[src/rtl/seg_frame_pkg.sv]
// Shared types and segment tables for the binary-to-7-segment frame generator.
package seg_frame_pkg;

    typedef enum logic [1:0] {
        IDLE,
        CONVERT,
        ENCODE
    } state_t;

    localparam logic [7:0] SEG_DASH  = 8'h01;
    localparam logic [7:0] SEG_BLANK = 8'h00;
    localparam int         DP_BIT    = 7;

    // MAX7219 no-decode layout: bit7 = DP, bits 6..0 = A..G
    localparam logic [7:0] SEG_DIGIT [10] = '{
        8'h7E, 8'h30, 8'h6D, 8'h79, 8'h33,
        8'h5B, 8'h5F, 8'h70, 8'h7F, 8'h7B
    };

    function automatic logic [7:0] seg_encode(input logic [3:0] nib);
        logic [7:0] seg;
        seg = SEG_BLANK;
        if (nib <= 4'd9) begin
            seg = SEG_DIGIT[nib];
        end
        return seg;
    endfunction

endpackage

[src/rtl/bcd_dabble_step.sv]
// One double-dabble iteration: add 3 to nibbles >= 5, then shift {bcd, bin} left.
module bcd_dabble_step #(
    parameter int BIN_W  = 14,
    parameter int DIGITS = 4
) (
    input  logic [4*DIGITS-1:0] bcd_in,
    input  logic [BIN_W-1:0]    bin_in,
    output logic [4*DIGITS-1:0] bcd_out,
    output logic [BIN_W-1:0]    bin_out
);

    logic [4*DIGITS-1:0] adj;

    always_comb begin
        adj = bcd_in;
        for (int i = 0; i < DIGITS; i++) begin
            if (bcd_in[4*i +: 4] >= 4'd5) begin
                adj[4*i +: 4] = bcd_in[4*i +: 4] + 4'd3;
            end
        end
        {bcd_out, bin_out} = {adj[4*DIGITS-2:0], bin_in, 1'b0};
    end

endmodule

[src/rtl/seg_frame_gen.sv]
// Binary value to MAX7219 no-decode segment frame via sequential double-dabble.
// Optional leading-zero blanking: define SEG_FRAME_GEN_LZ_BLANK_EN.
module seg_frame_gen
    import seg_frame_pkg::*;
#(
    parameter int BIN_W  = 14,
    parameter int DIGITS = 4
) (
    input  logic              clk,
    input  logic              reset_sw,
    input  logic [BIN_W-1:0]  value,
    input  logic [DIGITS-1:0] dp_mask,
    input  logic              load,
    output logic              busy,
    output logic              frame_valid,
    output logic [7:0]        frame [DIGITS]
);

    localparam int          BCD_W = 4 * DIGITS;
    localparam int          CNT_W = $clog2(BIN_W + 1);
    localparam logic [63:0] LIMIT = 64'(10 ** DIGITS) - 64'd1;

    state_t              state;
    state_t              state_nx;
    logic [BIN_W-1:0]    bin_q;
    logic [BIN_W-1:0]    bin_step;
    logic [BCD_W-1:0]    bcd_q;
    logic [BCD_W-1:0]    bcd_step;
    logic [DIGITS-1:0]   dp_q;
    logic                ovf_q;
    logic [CNT_W-1:0]    cnt_q;
    logic [7:0]          frame_nx [DIGITS];

    bcd_dabble_step #(
        .BIN_W  (BIN_W),
        .DIGITS (DIGITS)
    ) u_step (
        .bcd_in  (bcd_q),
        .bin_in  (bin_q),
        .bcd_out (bcd_step),
        .bin_out (bin_step)
    );

    assign busy = (state != IDLE);

    always_comb begin
        state_nx = state;
        unique case (state)
            IDLE:    if (load) state_nx = CONVERT;
            CONVERT: if (cnt_q == CNT_W'(BIN_W - 1)) state_nx = ENCODE;
            ENCODE:  state_nx = IDLE;
            default: state_nx = IDLE;
        endcase
    end

    // frame[0] takes the most-significant BCD nibble
    always_comb begin : encode_p
        logic [3:0] nib;
        logic [7:0] seg;
`ifdef SEG_FRAME_GEN_LZ_BLANK_EN
        logic       lead;
        lead = 1'b1;
`endif
        for (int i = 0; i < DIGITS; i++) begin
            nib = bcd_q[4*(DIGITS-1-i) +: 4];
            seg = seg_encode(nib);
`ifdef SEG_FRAME_GEN_LZ_BLANK_EN
            if (lead && nib == 4'd0 && i != DIGITS - 1) begin
                seg = SEG_BLANK;
            end else begin
                lead = 1'b0;
            end
`endif
            if (ovf_q) begin
                seg = SEG_DASH;
            end
            seg[DP_BIT] = dp_q[i];
            frame_nx[i] = seg;
        end
    end

    always_ff @(posedge clk) begin
        if (reset_sw) begin
            state       <= IDLE;
            frame_valid <= 1'b0;
            bin_q       <= '0;
            bcd_q       <= '0;
            dp_q        <= '0;
            ovf_q       <= 1'b0;
            cnt_q       <= '0;
            for (int i = 0; i < DIGITS; i++) begin
                frame[i] <= SEG_BLANK;
            end
        end else begin
            state       <= state_nx;
            frame_valid <= 1'b0;
            unique case (state)
                IDLE: begin
                    if (load) begin
                        bin_q <= value;
                        dp_q  <= dp_mask;
                        bcd_q <= '0;
                        cnt_q <= '0;
                        ovf_q <= (64'(value) > LIMIT);
                    end
                end
                CONVERT: begin
                    bin_q <= bin_step;
                    bcd_q <= bcd_step;
                    cnt_q <= cnt_q + 1'b1;
                end
                ENCODE: begin
                    for (int i = 0; i < DIGITS; i++) begin
                        frame[i] <= frame_nx[i];
                    end
                    frame_valid <= 1'b1;
                end
                default: ;
            endcase
        end
    end

endmodule

[config.mk]
export PLATFORM = asap7
export DESIGN_NAME = seg_frame_gen
export DESIGN_NICKNAME = d
export VERILOG_FILES = /design/src/rtl/seg_frame_pkg.sv /design/src/rtl/bcd_dabble_step.sv /design/src/rtl/seg_frame_gen.sv
export SDC_FILE = /design/constraint.sdc
export NUM_CORES = 1
export LEC_CHECK = 0
export BUFFER_PORTS_ARGS = -buffer_cell BUFx2_ASAP7_75t_R
export CORE_MARGIN = 3
export CORE_UTILIZATION = 33
export CORNER = BC
export DETAILED_ROUTE_END_ITERATION = 16
export GPL_TIMING_DRIVEN = 0
export HOLD_SLACK_MARGIN = 5.0
export SYNTH_ARGS = -nofsm -noshare
export SYNTH_HDL_FRONTEND = slang
export SYNTH_SLANG_ARGS = --single-unit
export TNS_END_PERCENT = 100
[constraint.sdc]
# times in ps, capacitances in fF
create_clock -name clk -period 230 [get_ports clk]
set_clock_uncertainty 15 [all_clocks]
set_input_delay 46 -clock clk [delete_from_list [all_inputs] [get_ports clk]]
set_output_delay 46 -clock clk [all_outputs]
set_load 1 [all_outputs]
==> results of run 1 <==
[power groups by stage]
stage,clock (mW),combinational (mW),sequential [mW]
5_1_grt,0.429,0.106,0.506
6_report,0.408,0.102,0.506
3_5_place_dp,0,0.0984,0.524
4_1_cts,0.413,0.102,0.506
2_1_floorplan,0,0.0784,0.523
3_3_place_gp,0,0.0978,0.524
[sequential cells by signal (all words and copies together) (netlist names)]
signal and count:
frame 32, bcd_q 16, bin_q 14, cnt_q 4, dp_q 4, state 2, frame_valid 1, ovf_q 1
[final timing paths]
check	endpoint	slack (ps)	depth (start not counted)
max	busy	34	3
min	bin_q[1]$_SDFFE_PP0P_	8	4
max reg2reg	frame[13]$_SDFFE_PP0P_	37	5
min reg2reg	bin_q[12]$_SDFFE_PP0P_	21	1
[critical path, delay by kind of cell (launching register included)]
kind          cells  cell delay (ps)
buf+inv           2               35
flops             1               40
simple gates      1               12
[area by class of cell]
cell class / instances / area [µm²] / share of cell area
Clock inverter: 2 / 0.146 / 0.00216
Timing Repair Buffer: 60 / 4.37 / 0.0649
Tap cell: 96 / 2.80 / 0.0415
Sequential cell: 74 / 21.6 / 0.320
Inverter: 69 / 3.09 / 0.0458
Clock buffer: 14 / 2.01 / 0.0298
Multi-Input combinational cell: 281 / 30.0 / 0.445
Buffer: 41 / 3.41 / 0.0506
[cells in the mapped netlist]
cell type,number,area share
MAJx2,4,0.0090
OAI21x1,3,0.0060
AOI21x1,16,0.032
BUFx3,1,0.0015
DFFHQNx1,74,0.37
OR2x2,8,0.012
BUFx4f,1,0.0020
OR5x1,1,0.0020
AND3x1,11,0.017
OAI22x1,22,0.055
AND4x1,7,0.012
AO32x1,11,0.022
OA211x2,20,0.040
OR3x1,12,0.018
AO22x1,10,0.023
AND2x2,25,0.038
NOR2x1,5,0.0075
OR4x1,7,0.012
BUFx2,34,0.043
AND5x1,1,0.0020
OA22x2,2,0.0050
OA33x2,1,0.0025
XOR2x2,13,0.036
AO21x1,50,0.075
INVx6,1,0.0020
NAND2x1,24,0.036
INVx1,68,0.051
XNOR2x2,4,0.011
OA21x2,23,0.040
BUFx6f,5,0.013
NOR2x2,1,0.0025
[per-stage QoR]
| stage | utilization | instance area (µm²) | power, mW | hold WS, ps |
|---|---|---|---|---|
| CTS | 0.393 | 67.4 | 1.02 | 6.24 |
| global route | 0.393 | 67.4 | 1.04 | 5.53 |
| floorplan | - | 58.1 | 0.602 | 18.6 |
| global placement | 0.378 | 64.7 | 0.622 | 19.3 |
| detailed placement | 0.378 | 64.7 | 0.623 | 19.6 |
| finish | 0.393 | 67.4 | 1.02 | 8.50 |
[layer usage]
metal	vias to the layer above	global-route usage	wire length (µm)
M1	1728	-	-
M2	2313	0.0961	549
M3	188	0.0850	643
M4	57	0.0122	91
M5	0	0.0257	91
M6	0	0	0
M7	-	0	0
[cells by family (layout without fill, tap and decap cells)]
logic type / count (synthesis) / count (layout)
compound gates: 158 / 158
buf+inv: 110 / 186
simple gates: 102 / 102
fa+ha+maj: 4 / 4
xor+xnor: 17 / 17
flops: 74 / 74
==> impl_metrics.yaml, run 1 <==
critical_path:
  cpMaxStageDelayCell: "DFFHQNx1"
  crit_type: "reg2out"
  crit_fanout: 7
  critPathLaunchType: "flip-flop"
  worstPathRequired_ps: 169
  cp-startpoint: "state[0]$_SDFFE_PP0P_"
  timing.rr.start: "bcd_q[6]$_SDFFE_PP0P_"
  critPathCaptureType: "output port"
  path_cells: "BUFx6f -> NAND2x1 -> BUFx2"
  worstPathArrival_ps: 135
  max_stage_delay_ps: 40
sta:
  hold_viol_final: 0
  rsz0062_at_grt: "false"
  fin_crit_ps: 196
  period_share: 0.854
  setup_ws_ps: 33.6
  fmax_mhz: 5090
  worst_pin_slew_ps: 53.0
  slew_headroom: 0.834
  setup_violations: 0
  maxSlewViolCount: 0
  tns_ps: 0
power_and_ir_drop:
  seq_power_share: 0.498
  power.density_mw_per_mm2: 15100
  clkPwrFrac: 0.402
  power_leakage_nw: 44.0
  combPwrFrac: 0.100
  switching_share: 0.237
  peakVddDrop_mv: 3.73
  switching_power_mw: 0.241
  p_int_mw: 0.775
logic_synthesis:
  syn_area_per_cell_um2: 0.125
  synth_nets: 486
  synth_xor_area_frac: 0.0469
  yosys.area_share.adder: 0.00904
  ys_types: 31
  synthSimpleGateAreaFrac: 0.159
  ys_seq_area_frac: 0.371
  syn-instance-count: 465
  synth_comb_area_leader: "compound AO/OA/AOI/OAI gates"
  syn_area_um2: 58.1
  ys_ff_latch: 74
  ys_warn_count: 1
  synth_compound_area_frac: 0.301
routing:
  dr.first_iter.drc_count: 97
  num_vias: 4286
  via_per_inst: 6.73
  wl_per_cell_um: 2.16
  routed_wl_um: 1380
  antenna_left: 0
  dr.pass1.iters: 4
  drc: 0
floorplanning:
  initial_core_util: 0.339
  design.core.area_um2: 171
  die_x_um: 19.3
  io_pins: 55
  rows: 48
  die_area_um2: 371
  die_h_um: 19.3
global_route:
  grt_pass1_wl_um: 2100
  grt_max_degree: 13
  overflow: 0
  grt_pass1_vias: 3977
  track_usage: 0.0448
final_layout:
  drive_gt1_frac: 0.405
  nFillCells: 860
  nets: 557
  syn2layout_area_growth_pct: 16.1
  layout_common_cells: "BUFx2 (95), DFFHQNx1 (74), INVx1 (68)"
  diodes: 0
  final_cells: 637
  final_common_cell: "BUFx2"
place:
  dp_hpwl_um: 1030
  dpl.cell_count: 614
  dp_slack_ps: 41.4
  gp_congestion: 0.523
  io_buffer_count: 53
cts:
  clock_sinks: 74
  cts_buffers: 9
  cts-root-buf: "BUFx4"
  cts_resized: 0
  cts_tree: "built"
  hold_buffers: 7
  postCtsSetupBuffers: 0
  clock_latency_ps: 47
  htree_levels: 3
  path_clk_slew_ps: 18
  clk_path_buf_depth: 2
min_path:
  worstHoldStart: "value[1]"
  hold_path_class: "in2reg"
run:
  drv_cap: 0
run_status:
  status: "completed"
Note: power is estimated with default switching activity, not from simulation.
==> inputs of run 2 (changes only) <==
- clock period: 230 -> 250 ps (I/O delays scaled with it)
==> run 2 against run 1 <==
Compared with the run above: final area is 0.22% lower; count of clock-buffer cells in the layout stayed put; critical path depth stayed put; worst setup slack better by 16 ps; via count is 0.14% lower; critical endpoint unchanged; core utilization is 0.085 points lower; combinational power is 9% lower; clock power is 8.1% lower; register-to-register slack better by 21 ps; global-route usage hardly changed; first-iteration DRC count is 8.2% lower.
==> impl_metrics.yaml, run 2 (same netlist as run 1, synthesis figures left out) <==
floorplanning:
  design.core.area_um2: 171
  rows: 48
  initial_core_util: 0.339
  die_h_um: 19.3
  die_x_um: 19.3
  io_pins: 55
  die_area_um2: 371
sta:
  maxSlewViolCount: 0
  fin_crit_ps: 200
  worst_pin_slew_ps: 53.2
  period_share: 0.800
  hold_viol_final: 0
  slew_headroom: 0.834
  rsz0062_at_grt: "false"
  setup_violations: 0
  tns_ps: 0
  fmax_mhz: 5000
min_path:
  hold_path_class: "in2reg"
  min_to: "frame[27]$_SDFFE_PP0P_"
  worstHoldPathCells: 3
  worstHoldStart: "reset_sw"
power_and_ir_drop:
  peakVddDrop_mv: 3.41
  power_leakage_nw: 43.9
  power.density_mw_per_mm2: 13900
final_layout:
  top_regs: "frame (32), bcd_q (16), bin_q (14)"
  nets: 555
  syn2layout_area_growth_pct: 15.8
  final_common_cell: "BUFx2"
  final_util: 0.392
  nFillCells: 862
  diodes: 0
  top_register: "frame"
  regArea_um2: 21.6
  multi_input_area_um2: 30.0
  drive_gt1_frac: 0.403
  layout_common_cells: "BUFx2 (93), DFFHQNx1 (74), INVx1 (68)"
  largest_reg_flops: 32
global_route:
  overflow: 0
  grt_max_degree: 13
  grt_pass1_wl_um: 2100
  grt_pass1_vias: 3957
  track_usage: 0.0448
critical_path:
  reg2reg_depth: 5
  path_cells: "BUFx6f -> NAND2x1 -> BUFx2"
  reg2reg_slack_ps: 58
  crit_type: "reg2out"
  worstPathArrival_ps: 135
  critPathLaunchType: "flip-flop"
  timing.rr.start: "bcd_q[6]$_SDFFE_PP0P_"
  max_stage_delay_ps: 40
  critPathCaptureType: "output port"
  cp_num_buf_inv: 2
  crit_fanout: 7
  worstPathRequired_ps: 185
  r2r_end: "frame[13]$_SDFFE_PP0P_"
  critPathTopFamily: "flip-flops"
  cpMaxStageDelayCell: "DFFHQNx1"
cts:
  clock_latency_ps: 47
  htree_levels: 3
  cts_tree: "built"
  clock_sinks: 74
  clk_path_buf_depth: 2
  cts_buffers: 9
  cts-root-buf: "BUFx4"
  postCtsSetupBuffers: 0
  path_clk_slew_ps: 18
place:
  gp_congestion: 0.523
  dp_hpwl_um: 1030
  io_buffer_count: 53
run:
  drv_cap: 0
routing:
  dr.first_iter.drc_count: 89
  antenna_left: 0
  dr.pass1.iters: 4
  num_vias: 4280
  via_per_inst: 6.74
  wl_per_cell_um: 2.17
  drc: 0
  routed_wl_um: 1380
run_status:
  status: "completed"
## run 2: cell count changes in the layout (fill, tap and decap cells not counted), sizes merged
cell	change
BUF	-2
## run 2: routing by layer
| metal | global-route usage | vias up | wire (µm) |
|---|---|---|---|
| M1 | - | 1724 | - |
| M2 | 0.0959 | 2304 | 545 |
| M3 | 0.0854 | 195 | 649 |
| M4 | 0.0123 | 57 | 95 |
| M5 | 0.0252 | 0 | 88 |
| M6 | 0 | 0 | 0 |
| M7 | 0 | - | 0 |
## run 2: tightest hold or removal path: cells and delay by family
kind	cells	cell delay, ps
compound gates	1	7
buf+inv	2	26
## run 2: worst max path at each step
stage	from	endpoint	cells past startpoint
3_5_place_dp	reset_sw	frame[18]$_SDFFE_PP0P_	5
6_report	state[0]$_SDFFE_PP0P_	busy	3
5_1_grt	state[0]$_SDFFE_PP0P_	busy	3
2_1_floorplan	bcd_q[6]$_SDFFE_PP0P_	frame[12]$_SDFFE_PP0P_	5
4_1_cts	state[0]$_SDFFE_PP0P_	busy	3
3_3_place_gp	reset_sw	frame[10]$_SDFFE_PP0P_	5
## run 2: power by group
part,switching [mW],internal (mW),total (mW)
registers,0.00732,0.458,0.466
clock network,0.164,0.211,0.375
logic,0.0499,0.0430,0.0929
## run 2: cell type report
cell class | count | area share
multi-input cells | 281 | 0.446
flip-flops and latches | 74 | 0.321
repair buffers | 58 | 0.0629
plain buffers | 41 | 0.0507
inverters | 69 | 0.0459
well taps | 96 | 0.0416
clock buffers | 14 | 0.0299
clock inverters | 2 | 0.00217
## run 2: repair_timing
item                                   4_1_cts  5_1_grt
gates resized for setup                      0        0
endpoints found under the hold margin        5        0
hold buffers                                 5        0
## run 2: per-stage QoR
step / hold WS, ps / cell area, µm² / setup slack, ps / instances / total power [mW]
after global placement: 19.3 / 64.7 / 59.1 / 614 / 0.572
after CTS: 6.52 / 67.3 / 47.4 / 635 / 0.938
after global routing: 7.31 / 67.3 / 43.2 / 635 / 0.957
after floorplan: 18.6 / 58.1 / 74.2 / 465 / 0.553
after detailed placement: 19.6 / 64.7 / 57.4 / 614 / 0.573
final: 8.70 / 67.3 / 49.9 / 635 / 0.933
